--- src/rtl/ip_issue_arb_pkg.sv ---
// ip_issue_arb_pkg
// Shared constants for the integer-pipeline issue arbiter and its 2-way
// grant picker.
//   ARB_SRC_R0 / ARB_SRC_R1       : source encoding carried on arb_ip_src
//   ARB_MODE_RR / ARB_MODE_FIXED  : PRIO_MODE encodings
//   STALL_CNT_W / STARVE_CNT_W    : counter widths
package ip_issue_arb_pkg;

    localparam logic ARB_SRC_R0 = 1'b0;
    localparam logic ARB_SRC_R1 = 1'b1;

    localparam int ARB_MODE_RR    = 0;
    localparam int ARB_MODE_FIXED = 1;

    localparam int STALL_CNT_W  = 16;
    // STARVE_LIMIT is bounded to 1..7, so three bits always suffice.
    localparam int STARVE_CNT_W = 3;

endpackage

--- src/rtl/ip_arb_pick.sv ---
// ip_arb_pick
// Purely combinational 2-way grant decision. Reusable by any two-requester
// arbiter; holds no state of its own.
// Ports:
//   r0_valid_i, r1_valid_i : requester valids
//   mode_fixed_i           : 0 = round-robin, 1 = fixed priority r0
//   last_grant_i           : source of the most recent accept (round-robin)
//   starve_hit_i           : r1 has lost often enough to force a grant (fixed)
//   grant_o                : winning source (ARB_SRC_R0 / ARB_SRC_R1)
module ip_arb_pick
    import ip_issue_arb_pkg::*;
(
    input  logic r0_valid_i,
    input  logic r1_valid_i,
    input  logic mode_fixed_i,
    input  logic last_grant_i,
    input  logic starve_hit_i,
    output logic grant_o
);

    logic tie_to_r1;

    // NOTE: every output of a combinational block gets a value on every path
    // (default first), otherwise synthesis infers a latch.
    always_comb begin
        grant_o   = ARB_SRC_R0;
        tie_to_r1 = mode_fixed_i ? starve_hit_i : (last_grant_i == ARB_SRC_R0);
        if (r0_valid_i && r1_valid_i) begin
            grant_o = tie_to_r1 ? ARB_SRC_R1 : ARB_SRC_R0;
        end else if (r1_valid_i) begin
            grant_o = ARB_SRC_R1;
        end
        // With no requester valid the grant parks on r0.
    end

endmodule

--- src/rtl/ip_issue_arb.sv ---
// ip_issue_arb
// Arbitrates the primary issue slot (r0) and the secondary/replay slot (r1)
// onto the single integer pipeline through a one-entry registered output
// stage: 1-cycle latency, one op per cycle, no bubble at full throughput.
// Ports:
//   clk, rst                   : clock, asynchronous active-low reset
//   r0_payload/valid/ready     : requester 0 handshake
//   r1_payload/valid/ready     : requester 1 handshake
//   flush                      : redirect; kills held entry, blocks accepts
//   arb_ip_payload/src/valid   : registered entry towards the pipeline
//   arb_ip_ready               : pipeline consumes the entry
//   arb_stall_cnt              : saturating count of cycles with a valid
//                                requester but no accept
module ip_issue_arb
    import ip_issue_arb_pkg::*;
#(
    parameter int PAYLOAD_W    = 256,
    parameter int PRIO_MODE    = ARB_MODE_RR,
    parameter int STARVE_LIMIT = 4
) (
    input  logic                   clk,
    input  logic                   rst,
    input  logic [PAYLOAD_W-1:0]   r0_payload,
    input  logic                   r0_valid,
    output logic                   r0_ready,
    input  logic [PAYLOAD_W-1:0]   r1_payload,
    input  logic                   r1_valid,
    output logic                   r1_ready,
    input  logic                   flush,
    output logic [PAYLOAD_W-1:0]   arb_ip_payload,
    output logic                   arb_ip_src,
    output logic                   arb_ip_valid,
    input  logic                   arb_ip_ready,
    output logic [STALL_CNT_W-1:0] arb_stall_cnt
);

    localparam logic [STARVE_CNT_W-1:0] STARVE_MAX = STARVE_CNT_W'(STARVE_LIMIT);
    localparam logic                    MODE_FIXED = (PRIO_MODE == ARB_MODE_FIXED);

    logic [PAYLOAD_W-1:0]    payload_q, payload_d;
    logic                    src_q, src_d;
    logic                    valid_q, valid_d;
    logic                    last_grant_q, last_grant_d;
    logic [STARVE_CNT_W-1:0] starve_q, starve_d;
    logic [STALL_CNT_W-1:0]  stall_q, stall_d;

    logic load_en;
    logic arb_en;
    logic grant;
    logic starve_hit;
    logic r0_acc, r1_acc, any_acc;

    // The entry can be replaced in the same cycle the pipeline takes it.
    assign load_en    = !valid_q || arb_ip_ready;
    // Readies are gated by rst so they stay low for the whole reset window,
    // not only from the first clock edge onwards.
    assign arb_en     = rst && load_en && !flush;
    assign starve_hit = (starve_q == STARVE_MAX);

    ip_arb_pick u_pick (
        .r0_valid_i   (r0_valid),
        .r1_valid_i   (r1_valid),
        .mode_fixed_i (MODE_FIXED),
        .last_grant_i (last_grant_q),
        .starve_hit_i (starve_hit),
        .grant_o      (grant)
    );

    assign r0_ready = arb_en && (grant == ARB_SRC_R0);
    assign r1_ready = arb_en && (grant == ARB_SRC_R1);
    assign r0_acc   = r0_valid && r0_ready;
    assign r1_acc   = r1_valid && r1_ready;
    assign any_acc  = r0_acc || r1_acc;

    always_comb begin
        payload_d    = payload_q;
        src_d        = src_q;
        valid_d      = valid_q;
        last_grant_d = last_grant_q;
        starve_d     = starve_q;
        stall_d      = stall_q;

        // Output stage: flush wins, then a fresh accept, then drain.
        if (!rst || flush) begin
            valid_d = 1'b0;
        end else if (any_acc) begin
            valid_d      = 1'b1;
            payload_d    = r1_acc ? r1_payload : r0_payload;
            src_d        = r1_acc ? ARB_SRC_R1 : ARB_SRC_R0;
            last_grant_d = r1_acc ? ARB_SRC_R1 : ARB_SRC_R0;
        end else if (load_en) begin
            valid_d = 1'b0;
        end

        // Starvation guard only exists in fixed-priority mode.
        if (PRIO_MODE == ARB_MODE_RR) begin
            starve_d = '0;
        end else if (r1_acc) begin
            starve_d = '0;
        end else if (r1_valid && arb_en && (grant != ARB_SRC_R1) && !starve_hit) begin
            starve_d = starve_q + 1'b1;
        end

        if ((r0_valid || r1_valid) && !any_acc && (stall_q != '1)) begin
            stall_d = stall_q + 1'b1;
        end
    end

    // NOTE: state registers use non-blocking assignments so every flop samples
    // the pre-edge values regardless of statement order.
    // NOTE: the wide payload register is reset too, so the pipeline never sees
    // X on arb_ip_payload straight out of reset.
    always_ff @(posedge clk or negedge rst) begin
        if (!rst) begin
            payload_q    <= '0;
            src_q        <= ARB_SRC_R0;
            valid_q      <= 1'b0;
            // Start as if r1 was granted last so r0 wins the first tie.
            last_grant_q <= ARB_SRC_R1;
            starve_q     <= '0;
            stall_q      <= '0;
        end else begin
            payload_q    <= payload_d;
            src_q        <= src_d;
            valid_q      <= valid_d;
            last_grant_q <= last_grant_d;
            starve_q     <= starve_d;
            stall_q      <= stall_d;
        end
    end

    assign arb_ip_payload = payload_q;
    assign arb_ip_src     = src_q;
    assign arb_ip_valid   = valid_q;
    assign arb_stall_cnt  = stall_q;

endmodule

--- config.mk ---
export PLATFORM = asap7
export DESIGN_NAME = ip_issue_arb
export DESIGN_NICKNAME = d
export VERILOG_FILES = /design/src/rtl/ip_issue_arb_pkg.sv /design/src/rtl/ip_arb_pick.sv /design/src/rtl/ip_issue_arb.sv
export SDC_FILE = /design/constraint.sdc
export NUM_CORES = 1
export LEC_CHECK = 0
export ABC_CLOCK_PERIOD_IN_PS = 319
export CAP_MARGIN = 5
export CORE_AREA = 2 2 25 25.2
export CORNER = TC
export CTS_CLUSTER_DIAMETER = 40
export DETAILED_ROUTE_END_ITERATION = 16
export DIE_AREA = 0 0 27 27.2
export DONT_BUFFER_PORTS = 1
export PLACE_DENSITY = 0.58
export SYNTH_ARGS = -nofsm -noshare
export SYNTH_HDL_FRONTEND = slang
export SYNTH_HIERARCHICAL = 1
export SYNTH_MINIMUM_KEEP_SIZE = 0
export SYNTH_SLANG_ARGS = --single-unit
--- constraint.sdc ---
# times in ps, capacitances in fF
create_clock -name clk -period 319 [get_ports clk]
set_input_delay 31.9 -clock clk [delete_from_list [all_inputs] [get_ports clk]]
set_output_delay 31.9 -clock clk [all_outputs]
set_load 3 [all_outputs]
# Word-level counts from Yosys, hierarchy flattened
# Cells that the tools add are included.
# Widths: inputs -> output; s select.
[word_totals]
reg_bits = 275
elab_cells = 36
[classes]
eq_ne = 1
reduce_logical = 19
bitwise = 2
n_addsub = 1
muxes = 8
[op_table]
columns = ["op", "n"]
rows = [
  ["$mux 256", 1],
  ["$add 16x1->16 const B", 1],
  ["$ne 16x16->1 const B", 1],
  ["$logic_and 1x1->1", 9],
  ["$mux 1", 7],
  ["$logic_not 1->1", 4],
  ["$logic_or 1x1->1", 4],
  ["$reduce_bool 3->1", 1],
  ["$not 1->1", 2],
  ["$reduce_and 2->1", 1],
]

# Depth between registers and ports, before layout
# Gate-level depths: netlist of run 1.
[logic_depth]
word_depth = 10
mapped_depth = 11
depth_no_buf = 8

# Modules after synthesis
# Netlist of run 1, hierarchy kept.
[by_module_without_submodules]
columns = ["module", "cells_each", "instances", "area_per_inst_um2"]
rows = [
  ["ip_issue_arb", 1497, 1, 219.050],
  ["ip_arb_pick", 4, 1, 0.496],
]

# Worst setup path after synthesis of run 1
# OpenSTA, ideal clock, no wires.
[synth_timing]
path_kind = "register to register"
from = "register last_grant_q"
to = "register payload_q[100], in the netlist arb_ip_payload[100]"
path_buffers = 3
required_ps = 300.2
slack_ps = 12.8
stages_incl_launch_ff = 12
setup_time_ps = 18.8
period_less_slack_ps = 306.2
arrival_time_ps = 287.4
cell_sequence = "DFFASRHQNx1 > INVx1 > NOR2x1 > OA31x2 > INVx1 > AND4x1 > BUFx6f > AND2x4 > BUFx6f > BUFx6f > AO21x1 > OA22x2"
[synth_via]
elab_chain_cells = 7
elab_cells_between_ends = 10
[synth_rtl]
columns = ["element", "line_no", "rtl"]
rows = [
  ["start, declared", "ip_issue_arb.sv:43", "logic last_grant_q, last_grant_d;"],
  ["start signal, assigned", "ip_issue_arb.sv:126", "last_grant_q <= last_grant_d;"],
  ["$mux 1", "ip_arb_pick.sv:29", "grant_o = tie_to_r1 ? ARB_SRC_R1 : ARB_SRC_R0;"],
  ["$mux 1", "ip_arb_pick.sv:28", "if (r0_valid_i && r1_valid_i) begin"],
  ["net grant", "ip_issue_arb.sv:49", "logic grant;"],
  ["$not 1->1", "ip_issue_arb.sv:69", "assign r0_ready = arb_en && (grant == ARB_SRC_R0);"],
  ["$logic_and 1x1->1", "ip_issue_arb.sv:69", ""],
  ["net r0_ready", "ip_issue_arb.sv:25", "output logic r0_ready,"],
  ["$logic_and 1x1->1", "ip_issue_arb.sv:71", "assign r0_acc = r0_valid && r0_ready;"],
  ["$logic_or 1x1->1", "ip_issue_arb.sv:73", "assign any_acc = r0_acc || r1_acc;"],
  ["$reduce_and 2->1 (no line)", "n/a", ""],
  ["end signal, assigned", "ip_issue_arb.sv:123", "payload_q <= payload_d;"],
  ["end, declared", "ip_issue_arb.sv:40", "logic [PAYLOAD_W-1:0] payload_q, payload_d;"],
]
# The timed path passes the listed nets, and every way through them passes these cells.
# A chain may end at the register's enable or synchronous reset.

# Worst setup path in the final report of run 1
[layout_timing]
from = "register last_grant_q"
to = "register payload_q[111], in the netlist arb_ip_payload[111]"
[layout_via]
elab_chain_cells = 7
elab_cells_between_ends = 10
[layout_rtl]
columns = ["element", "line_no"]
rows = [
  ["$mux 1 (*)", "ip_arb_pick.sv:29"],
  ["$mux 1 (*)", "ip_arb_pick.sv:28"],
  ["net grant", "ip_issue_arb.sv:49"],
  ["$not 1->1", "ip_issue_arb.sv:69"],
  ["$logic_and 1x1->1", "ip_issue_arb.sv:69"],
  ["$logic_and 1x1->1", "ip_issue_arb.sv:71"],
  ["$logic_or 1x1->1", "ip_issue_arb.sv:73"],
  ["$reduce_and 2->1 (no line)", "n/a"],
]
# The timed path passes the listed nets; every way through them passes the cells marked *.

==> run summary, run 1 <==
The horizontal die dimension works out to 27 um. The number of port buffers was 0; the ratio of final minimum period to clock period was 107%. After detailed routing, the average wire length per cell comes to 3.22 um. The destination of the critical timing path was arb_ip_payload[111]. The routed wire length came out at 9130 um. The sequential cell fraction of total power came out at 37.3%. Detailed routing inserted a total of 20900 vias. The clock-pin slew reported for the worst setup and hold paths after clock tree synthesis was 18 ps. The critical path launch point type was a flop. The CTS H-tree depth is 1, and the slew at the pin closest to its max-slew limit is 217 ps. The min-delay analysis places its worst path in the category in2reg. The finished layout holds 2839 standard cells, fillers aside. Startpoint of the most critical register-to-register path: last_grant_q. The worst path needs 341 ps of the cycle, external delays included. The post-detailed-route count of antenna-violating nets was 0; the initial core utilization was 41.8%. The most critical setup path has its startpoint at last_grant_q. The floorplan has 85 rows. Entering global routing, the biggest net connects 280 pins. IR analysis of the VDD net gives a maximum drop of 4.48 mV.

The number of cells on the worst reg-to-reg path is 11. The distinct cell type count of the synthesized netlist is 35. The final setup violation count is 238, and the synthesized flop and latch total is 275. After technology mapping, the gate count stands at 1501.

Per report_power, the combinational group accounts for 42.4% of the total. The first global-routing pass estimated 11300 um of wire. The final worst-path setup slack was -22.3 ps; the number of vias per cell after detailed routing was 7.36. The total overflow left after global routing is 0. The fraction of final layout cells with drive strength greater than 1 is 57.7%. TritonCTS built the clock tree. The tools report the total length of routed M4 wires as 1860 um. The tree is rooted in a BUFx8. 794 I/O pins were placed. The run finished, with violations left. The endpoint identified for the worst register-to-register timing path is arb_ip_payload[111].

Data arrives at the worst endpoint at 409 ps. The most used flip-flop cell after synthesis is DFFASRHQNx1. The later pin in the worst-skew pair is clocked with a latency of 88 ps.

The max-cap violation count is 0. OpenSTA, run right after detailed placement, puts the worst setup slack at -28.2 ps. The floorplan step set the die height to 27.2 um.

The clock tree skew after final layout was 7.85 ps; the layout net count was 3180. Buffer depth of the longest clock path: 3. Of the synthesized area, sequential elements account for 47.5%. STA classifies the critical path endpoint as a flop. The final reports fail on hold timing, setup timing.

The congestion estimate from routability-driven global placement came to 0.624. For the power dissipated by switching net loads, the log shows 1.28 mW. In this run the static leakage power is 264 nW. The detailed router put a total of 2440 um of wire on M2. Before antenna repair, the detailed router went through 4 iterations. Setup repair after global routing could not meet its margin everywhere. In this run the cell area of the synthesized design comes to 220 um^2.

Setup TNS: -2523 ps. The number of buffers created by CTS was 17; the area of the die was 734 um^2. The number of global-route vias before repair is 16000.

Critical setup path kind: reg2reg. The smallest hold slack was -32.3 ps; the core outline area was 525 um^2. The layout has 2204 filler cells. The area growth from synthesis to layout works out to 43.5%. The total design power was 3.69 mW; the ratio of total power to cell area was 11700 nW/um^2. Counting flops with an async set or reset pin after synthesis yields a share of 100%. The HPWL after detailed placement is 6060 um. The logs give 256 for the final count of hold timing violations and 0 for the post-detailed-route DRC marker count.

Data on the critical path is required at its endpoint by 387 ps. In this run the worst path has a maximum fanout of 8. Of the total power, the share spent switching nets is 34.7%. The violation count after the first detailed-route iteration was 708. The run gives 275 as the clock sink total. The count of antenna diodes in the layout was 0; the final number of max-transition violations was 0. The logs give -22 ps for the reg-to-reg setup timing slack and 2930 MHz for the maximum achievable frequency. The all-layer global routing usage is 12.7%. The length of routed M3 wiring was 3890 um; the worst slew margin relative to its limit was 32.2%. Power share of the clock group: 20.3%. Cell internal power was estimated by the tool at 2.41 mW. The average instance in the mapped netlist occupies 0.146 um^2. For this run, the number of Yosys warnings is 33. The instance count after placement with tap cells included is 1881.
[sequential cells by signal, summed over array words and instances (netlist names)]
name,cells
arb_ip_payload,256
arb_ip_src,1
last_grant_q,1
arb_ip_valid,1
arb_stall_cnt,16
[synthesized netlist by cell type, types with 2 or more instances]
cell type | n | area share, %
OR4x2 | 4 | 0.21
OR4x1 | 6 | 0.28
XNOR2x2 | 5 | 0.37
BUFx3 | 20 | 0.80
XNOR2x1 | 8 | 0.64
AND4x1 | 2 | 0.093
BUFx6f | 48 | 3.2
BUFx4f | 9 | 0.48
OR5x1 | 3 | 0.16
BUFx2 | 35 | 1.2
NOR2x1 | 2 | 0.080
AND2x2 | 257 | 10
AND2x4 | 3 | 0.20
INVx1 | 279 | 5.6
NAND2x1 | 3 | 0.12
AO21x1 | 260 | 10
OR3x1 | 8 | 0.32
OA22x2 | 255 | 17
DFFASRHQNx1 | 275 | 47
BUFx12f | 4 | 0.48
[repair_timing]
item | in CTS | in global routing
cloned | 32 | 6
hold buffers | 393 | 474
endpoints found under the setup margin | 260 | 265
setup buffers | 15 | 11
endpoints found under the hold margin | 540 | 457
resized for setup | 123 | 22
pin swaps | 102 | 71
[how the worst min path moves through the flow]
stage                   startpoint            endpoint  slack (ps)  depth (start not counted)
global placement               rst  arb_ip_payload[78]          22                          0
floorplan                      rst        last_grant_q           5                          0
detailed placement             rst  arb_ip_payload[85]          21                          0
global route         r0_payload[0]   arb_ip_payload[0]         -35                          2
finish              r0_payload[13]  arb_ip_payload[13]         -32                          2
CTS                            rst  arb_ip_payload[85]         -76                          0
[power groups by stage]
stage / clock network, mW / registers (mW) / logic, mW
detailed placement: 0 / 1.39 / 1.29
global route: 0.781 / 1.39 / 1.62
CTS: 0.754 / 1.37 / 1.42
floorplan: 0 / 1.38 / 1.14
global placement: 0 / 1.39 / 1.28
finish: 0.750 / 1.38 / 1.56
[critical path: stages (launching register included)]
cell and delay [ps]:
DFFASRHQNx1 55, INVx1 17, NOR2x1 14, OA31x2 27
INVx2 10, AND4x1 37, BUFx3 26, BUFx3 22
AND2x6 33, BUFx12f 24, AO21x1 24, OA22x2 24
[layout make-up]
class / instances / area, um^2 / area share [%]
clock buffer: 23 / 5.85 / 1.86
inverter: 279 / 12.2 / 3.88
tie: 278 / 12.2 / 3.86
sequential: 275 / 104 / 33.1
timing repair buffer: 978 / 85.0 / 27.0
multi-input combinational: 833 / 90.4 / 28.7
tap: 170 / 4.96 / 1.57
clock inverter: 3 / 0.248 / 0.0786
[per-layer routing]
layer | track usage, % | share of wire, %
M7 | 0 | 0
M6 | 0 | 0.022
M4 | 10.3 | 20
M5 | 7.33 | 10
M2 | 23.5 | 27
M3 | 22.4 | 43
[cells in the final DEF (no fill, tap or decap), drive strengths merged]
cell type / n
OA22: 255
BUF: 1001
OR2: 2
AND4: 2
OA21: 1
AO21: 260
AND2: 263
DFFASRHQN: 275
OR5: 3
NAND2: 4
OR3: 9
NOR2: 2
NAND3: 1
TIEHI: 275
OA211: 1
NOR3: 1
OA222: 1
OA31: 1
INV: 282
OR4: 10
AND3: 1
OAI22: 2
TIELO: 3
XNOR2: 13
AOI21: 1
[cell families (layout without fill, tap and decap cells)]
group	count (synthesis)	count (layout)	synth area share [%]
and+or+nand+nor	295	298	12.1
buffers and inverters	395	1283	11.7
DFF	275	275	47.5
xor gates and xnor gates	13	13	1.00
other	2	278	0.0398
AOI/OAI and AO/OA	521	522	27.7
[per-stage QoR]
step / instance area (um^2) / util, % / hold slack (ps)
final: 315 / 60.0 / -32.3
after global routing: 315 / 60.0 / -35.4
after CTS: 277 / 52.6 / -76.2
after detailed placement: 230 / 43.7 / 21.4
after global placement: 230 / 43.7 / 22.2
after floorplan: 232 / - / 5.23
Power figures use the tool's default switching activity.
==> run 2: changes to the inputs <==
--- a/config.mk
+++ b/config.mk
@@ -7,15 +7,13 @@
 export LEC_CHECK = 0
 export ABC_CLOCK_PERIOD_IN_PS = 319
 export CAP_MARGIN = 5
-export CORE_AREA = 2 2 25 25.2
+export CORE_AREA = 2 2 25.1 25.3
 export CORNER = TC
 export CTS_CLUSTER_DIAMETER = 40
 export DETAILED_ROUTE_END_ITERATION = 16
-export DIE_AREA = 0 0 27 27.2
+export DIE_AREA = 0 0 27.1 27.3
 export DONT_BUFFER_PORTS = 1
-export PLACE_DENSITY = 0.58
+export PLACE_DENSITY = 0.66
 export SYNTH_ARGS = -nofsm -noshare
 export SYNTH_HDL_FRONTEND = slang
-export SYNTH_HIERARCHICAL = 1
-export SYNTH_MINIMUM_KEEP_SIZE = 0
 export SYNTH_SLANG_ARGS = --single-unit
==> run 2 against run 1 <==
Net effect: fmax up 8.1%; combinational power up 4%; first-iteration DRC count down 25%; non-clock buffer count up 66; critical path depth down 2; largest power group unchanged; synthesized cell count up 18%; worst hold slack worse by 1.1 ps; synthesized area up 21%; critical path type unchanged; flip-flop and latch count unchanged; clock skew down 0.083 ps; die area up 0.74%; the flow finishes with violations (hold timing); worst setup slack better by 26 ps.
==> run summary, run 2 <==
In the synthesized netlist the async set-or-reset flop fraction comes to 100%. CTS H-tree depth: 1. The synthesized flop and latch total came out at 275. The tools report the violation count after the first detailed-route iteration as 529. In this run the standard cell core region covers 528 um^2.

Number of global-route vias before repair: 18100. The horizontal die dimension is 27.1 um, and the total half-perimeter wirelength after legalization and detailed placement is 6550 um. Counting every sink on the clock net gives 275.

The checks that failed: hold timing. The global-route wire length before repair was 11900 um. Total power for the finished layout comes to 3.59 mW.

The element type at the critical path end is a flop. The layout net count was 3485; the depth of the worst register-to-register path was 9. DFFASRHQNx1 takes more of the synthesized area than any other cell. In this run the power density over the cells is 10100 nW/um^2. The die span in y is 27.3 um, and the routed wire length is 9720 um. From synthesis to final layout, the design area changed by 34.2%. By instance count, the cell type seen most on the critical path is BUFx2.

For the first-pass iteration count of the detailed router, the log shows 4. The length of routed M3 wiring is 4340 um, and the count of filler cells inserted in the layout is 2038. The area share of the largest cell type after synthesis came out at 39.4%.

The root buffer cell was BUFx8. At the pin with the least slew margin, the transition time is 222 ps. The flow ran to the end, but the final reports show violations.

TritonCTS built the clock tree. The logic depth of the worst setup path including buffers was 9. The critical setup path kind was reg2reg. In the layout the commonest cells are 963 x BUFx2, 280 x INVx1, 275 x DFFASRHQNx1, 275 x TIEHIx1, 250 x AO21x1. Signal routing reaches up to M7. Summed over all layers, the global routing overflow is 0. Setup repair after global routing could not meet its margin everywhere. The total routed wire length on the M2 layer was 2490 um; the average cell area after synthesis was 0.150 um^2. The portion of the post-synthesis area used by sequential elements is 39.4%, and the clock-pin slew reported for the worst setup and hold paths after clock tree synthesis is 22 ps. The register with the most flip-flops in the layout has 256 of them.

The worst slew margin relative to its limit was 30.7%. The longest clock path from root to sink contains 3 buffers. The fraction of final layout cells with drive strength greater than 1 was 62.0%; the number of vias per cell after detailed routing was 7.35. For the total of warnings raised by yosys, the log shows 1.

The initialized floorplan defines 85 standard-cell rows. The number of port buffers came out at 0. The logs give 794 for the top-level I/O count and 280 for the largest net degree at the start of global routing.

The critical path's slowest cell is DFFASRHQNx1. The number of stages on the worst hold path is 2. Most repeated cell in the gate-level netlist after synthesis: INVx1. Final number of max-transition violations: 0. The min-delay analysis places its worst path in the category in2reg. In the global route stage, overall resource usage came out at 13.1%. The run gives 0 ps as the setup TNS.

Once the floorplan was initialized, standard cells occupied 50.2% of the core. The most used flip-flop cell after synthesis is DFFASRHQNx1. The netlist area before placement is 265 um^2. STA classifies the critical path startpoint as a flop. Based on the critical path, the design can be clocked at up to 3170 MHz. The routed design uses 1890 um of M4 wire. The final critical path takes up 98.9% of the cycle.

In the routed design, unresolved DRC markers number 0. Max-cap violations in this run came to 0. The final count of hold timing violations is 112, and the internal power component is 2.28 mW.

The combinational fraction of design power is 45.3%, and the final setup violation count is 0. In this run switching power makes up 36.4% of total power. The run gives 0 as the count of antenna diodes in the layout.

The sequential cell fraction of total power came out at 32.8%. The required time of the critical path was 386 ps; the post-detailed-route count of antenna-violating nets was 0. The analysis attributes to net switching a power of 1.31 mW. Together, buffers and inverters on the worst path number 5. The arrival time at the worst endpoint is 383 ps.

Synthesis instantiated 29 different standard cells from the library. The number of buffers created by CTS is 17. Per report_power, the clock group accounts for 21.9% of the total.

In the synthesized netlist, the number of instances is 1770. Ranked by instance count, the synthesized netlist is headed by 281 x INVx1, 275 x DFFASRHQNx1, 250 x AND2x2, 250 x AO21x1, 248 x OR2x2. The congestion estimate from routability-driven global placement came to 0.621. The signal on the critical path passes through OR2x2 -> AND3x4 -> BUFx3 -> BUFx6f -> BUFx12f -> AO21x1 -> BUFx2 -> AO31x2 -> BUFx2. By area the synthesized netlist is led by DFFASRHQNx1 39%, AO31x2 22%, AND2x2 8.3%. The run gives -33.3 ps as the smallest hold slack. The most common library cell in the layout ignoring fill and taps is BUFx2.

Summed over all cells, the static leakage comes to 256 nW. The later pin in the worst-skew pair is clocked with a latency of 87 ps. Across all layers, the routed design uses 23100 vias. The final critical path time including I/O delays and setup came out at 316 ps.

The area of the die is 740 um^2. The top cell family by delay on the critical path is buffers and inverters. After detailed routing, the average wire length per cell comes to 3.09 um.

IR analysis of the VDD net gives a maximum drop of 4.96 mV. The tools report the clock tree skew after final layout as 7.77 ps. Along the worst path, the maximum fanout reaches 30. The largest stage delay on the critical path is 59 ps.
==> run 2: cell count changes after synthesis, moves of 13 or more <==
cell     change
OR2x2      +247
BUFx3       -13
OA22x2     -255
BUFx2       +70
BUFx12f     +22
AO31x2     +246
BUFx6f      -46
==> run 2: path summary, 6_finish.rpt <==
| kind | end | slack [ps] | start |
|---|---|---|---|
| worst min register to register | arb_stall_cnt[3] | 67 | arb_stall_cnt[3] |
| worst max register to register | arb_ip_payload[122] | 3 | arb_ip_valid |
| min in group asynchronous | arb_ip_payload[88] | 3 | rst |
| max in group asynchronous | arb_ip_payload[208] | 190 | rst |
| worst max-delay path | arb_ip_payload[122] | 3 | arb_ip_valid |
| worst min-delay path | arb_ip_payload[22] | -33 | r1_payload[22] |
==> run 2: per-layer routing <==
metal / vias to the layer above / global-route usage, %
M7: - / 0
M6: 6 / 0.0414
M5: 22 / 7.77
M4: 613 / 10.4
M3: 2612 / 23.4
M2: 12000 / 24.2
M1: 7862 / -
==> run 2: power by group through the flow <==
stage / Clock, mW / Combinational (mW) / Sequential, mW
floorplan: 0 / 1.10 / 1.18
global placement: 0 / 1.22 / 1.19
detailed placement: 0 / 1.23 / 1.19
CTS: 0.782 / 1.41 / 1.18
global route: 0.810 / 1.68 / 1.18
finish: 0.787 / 1.63 / 1.18
==> run 2: worst register-to-register path: stages (launching register included) <==
cell and delay [ps]:
DFFASRHQNx1 59, OR2x2 26, AND3x4 30, BUFx3 20
BUFx6f 23, BUFx12f 38, AO21x1 42, BUFx2 19
AO31x2 20, BUFx2 18
==> run 2: cell type report <==
type,instances,area (um^2),share of cell area (%)
clock buffer,27,6.34,1.78
clock inverter,2,0.394,0.111
inverter,281,12.3,3.46
multi-input combinational,1073,133,37.4
sequential,275,104,29.3
tap,170,4.96,1.39
tie,275,12.0,3.38
timing repair buffer,1044,82.1,23.1
==> run 2: cell families (layout without fill, tap and decap cells) <==
family,Yosys count,after routing,synth area share (%)
DFF,275,275,39.4
xor gates and xnor gates,9,9,0.545
AOI/OAI and AO/OA,519,519,31.4
other,1,275,0.0165
and+or+nand+nor,545,545,18.2
buffers and inverters,421,1354,10.4
==> run 2: repair_timing <==
action | in CTS | in global routing
setup buffers | 5 | 6
hold buffers | 436 | 525
gates cloned | 1 | 3
hold endpoints to repair | 536 | 473
pin swaps | 1 | 4
resized for setup | 4 | 11
endpoints found under the setup margin | 2 | 263
==> run 2: per-stage QoR <==
| step | worst slack [ps] | instance area [um^2] | instances | util, % |
|---|---|---|---|---|
| after floorplan | 57.7 | 277 | 2044 | - |
| after global placement | -10.5 | 275 | 2141 | 52.0 |
| after detailed placement | 1.39 | 275 | 2141 | 52.0 |
| after CTS | 1.68 | 314 | 2611 | 59.5 |
| after global routing | -8.57 | 356 | 3147 | 67.3 |
| final | 3.39 | 356 | 3147 | 67.3 |
==> run 3: changes to the inputs <==
--- a/config.mk
+++ b/config.mk
@@ -5,7 +5,7 @@
 export SDC_FILE = /design/constraint.sdc
 export NUM_CORES = 1
 export LEC_CHECK = 0
-export ABC_CLOCK_PERIOD_IN_PS = 319
+export ABC_CLOCK_PERIOD_IN_PS = 360
 export CAP_MARGIN = 5
 export CORE_AREA = 2 2 25.1 25.3
 export CORNER = TC
==> constraint.sdc (replaced) <==
# times in ps, capacitances in fF
create_clock -name clk -period 360 [get_ports clk]
set_input_delay 36 -clock clk [delete_from_list [all_inputs] [get_ports clk]]
set_output_delay 36 -clock clk [all_outputs]
set_load 0.5 [all_outputs]
==> run 3 against run 2 <==
Net effect: the run still ends with hold timing unresolved; total power decreased by 16%; cell area is 1.4% lower; core utilization fell by 0.94 points; clock skew is 1.5 ps lower; sequential power shrank 12%; global-route usage increased by 0.13 points; sequential share of layout area is 0.41 points higher; first-iteration DRC count grew 16%; critical path type unchanged; largest power group unchanged.
==> run summary, run 3 (synthesized netlist as in run 2, its figures left out) <==
The area growth from synthesis to layout was 32.4%; the sequential cell fraction of total power was 34.4%. Fraction of final layout cells with drive strength greater than 1: 61.5%. Post-detailed-route DRC marker count: 0.

For the global-route wire length before repair, the log shows 12000 um. The critical path launch point type is a flop. For this run, the top clock speed supported by timing is 2830 MHz.

The tightest min-delay check is of the in2reg type. Global routing used 24.4% of the available M2 tracks. The detail route stage leaves a number of antenna-violating nets equal to 0.

Global routing used 23.3% of the available M3 tracks. The floorplan has 85 rows. The most congested layer reported by global routing is M2. The register with the most flip-flops in the layout has 256 of them. The worst setup path is of the reg2reg kind. The M4 capacity usage during global routing was 10.1%.

The final number of max-transition violations is 0, and the total half-perimeter wirelength after legalization and detailed placement is 6490 um. In the finished design, the share of the clock period the worst path needs comes to 98.0%. Ratio of total power to cell area: 8630 nW/um^2. The worst pin sits at a relative slew slack of 15.1%.

TritonCTS built the clock tree. Final critical path time including I/O delays and setup: 353 ps. In the final timing run, aggregate negative setup slack is 0 ps.

At the end of routability-driven placement, the weighted congestion stood at 0.622. The final route contains 22600 vias. The combinational fraction of design power is 42.2%, and the buffers plus inverters on the worst setup path is 3. The worst-case IR drop observed on VDD is 4.00 mV. Top cell family by delay on the critical path: buffers and inverters. The worst setup path is captured at a flop. The floorplan step defined a die boundary enclosing 740 um^2. The internal power component came out at 2.04 mW. The library cells used most frequently in the layout, excluding fill and tap cells, are 947 x BUFx2, 281 x INVx1, 275 x DFFASRHQNx1, 275 x TIEHIx1, 250 x AO21x1. The smallest hold slack is -13.1 ps. The tools report the power share of the clock group as 23.3%. CTS saw 275 sinks. The tools report the power dissipated by switching net loads as 0.988 mW.

Setup violations remaining at the end of the flow were counted as 0. The number of global-route vias before repair came out at 18300. Walking the worst path, the cells encountered are OAI21x1 -> BUFx10 -> OR2x2 -> BUFx2 -> AO31x2 -> BUFx2. Buffers placed on the I/O ports in this run total 0. For the CTS H-tree depth, the log shows 1. The remaining global-route overflow was 0; the final count of hold timing violations was 103. The maximum fanout along the worst path is 114, and the violation count after the first detailed-route iteration is 615. For the max-cap violation count, the log shows 0. The clock passes through at most 3 buffers. The largest stage delay on the critical path works out to 72 ps. Once the floorplan was initialized, standard cells occupied 50.2% of the core. Dividing the detail-routed wire length by the instance count gives 3.08 um. Pin placement for this block handled 794 I/O pins. The most numerous cell type found on the critical path is BUFx2.

The largest net degree at the start of global routing was 280; the core outline area was 528 um^2. Critical path's slowest cell: DFFASRHQNx1. The number of buffers created by CTS came out at 17.

0 antenna diodes ended up in the layout. At the pin with the least slew margin, the transition time is 272 ps. Clock-pin slew reported for the worst setup and hold paths after clock tree synthesis: 21 ps. In this run switching power makes up 32.7% of total power. The run gives 3443 as the layout net count. Setup repair after global routing left no endpoint under its margin. The later pin in the worst-skew pair is clocked with a latency of 85 ps. The flow ran to the end, but the final reports show violations. Most common library cell in the layout ignoring fill and taps: BUFx2. The arrival time at the worst endpoint came out at 422 ps.

The first detailed-routing pass took 4 iterations. Across the routed clock network, the largest skew measured is 6.28 ps. For the worst setup path, the data required time is 429 ps. The analysis attributes to cell leakage a power of 246 nW. Global routing consumed, over all layers together, 13.3% of the routing resources. The tools report the routed wire length as 9560 um. The checks that failed: hold timing. The number of vias per cell after detailed routing is 7.29. The root buffer cell is BUFx8. The die is 27.1 um wide.

The die span in y works out to 27.3 um.
run 3: cell types whose count changed in the layout (fill, tap and decap cells not counted), moves of 5 or more:
cell	before	now
BUFx2	963	947
BUFx3	42	20
BUFx8	8	13
BUFx12f	5	0
run 3: worst min-delay path, cell delays in order:
cell and delay [ps]:
AO21x1 18, AO31x2 20, BUFx2 17
run 3: metrics by stage:
step	setup WS, ps	utilization (%)	instances	power [mW]	cell area [um^2]
CTS	0.215	58.9	2582	2.81	311
global placement	15.1	51.6	2121	1.95	272
global route	5.14	66.4	3104	3.11	351
finish	7.10	66.4	3104	3.02	351
detailed placement	18.8	51.6	2121	1.96	272
floorplan	98.7	-	2044	1.85	277
run 3: what timing repair did:
action / 4_1_cts / 5_1_grt
gates resized for setup: 3 / 3
setup endpoints to repair: 2 / 22
endpoints found under the hold margin: 532 / 436
hold buffers: 431 / 518
setup buffers: 1 / 1
pin swaps: 1 / 0
cloned: 1 / 1
run 3: metal layers:
metal / up-vias / routed length (um)
M1: 7777 / -
M2: 11700 / 2540
M3: 2548 / 4250
M4: 602 / 1810
M5: 9 / 946
M6: 2 / 2
M7: - / 5
run 3: path summary, 6_finish.rpt:
check	from	endpoint	slack, ps	cells after the start
min in group asynchronous	rst	arb_ip_payload[85]	1	2
worst max-delay path	last_grant_q	arb_ip_payload[174]	7	6
worst min register to register	last_grant_q	last_grant_q	65	1
worst max register to register	last_grant_q	arb_ip_payload[174]	7	6
worst min-delay path	r0_payload[22]	arb_ip_payload[22]	-13	3
max in group asynchronous	rst	arb_ip_payload[252]	185	7
run 3: power groups by stage:
| stage | combinational [mW] | clock (mW) | sequential, mW |
|---|---|---|---|
| global route | 1.33 | 0.732 | 1.05 |
| CTS | 1.07 | 0.708 | 1.04 |
| finish | 1.28 | 0.706 | 1.04 |
| detailed placement | 0.908 | 0 | 1.05 |
| floorplan | 0.803 | 0 | 1.05 |
| global placement | 0.897 | 0 | 1.05 |
run 3: final cells by class:
type	count	area [um^2]
Timing Repair Buffer	1002	77.0
Multi-Input combinational cell	1073	133
Clock buffer	25	6.37
Tie cell	275	12.0
Tap cell	170	4.96
Inverter	281	12.3
Clock inverter	3	0.525
Fill cell	2071	177
Sequential cell	275	104
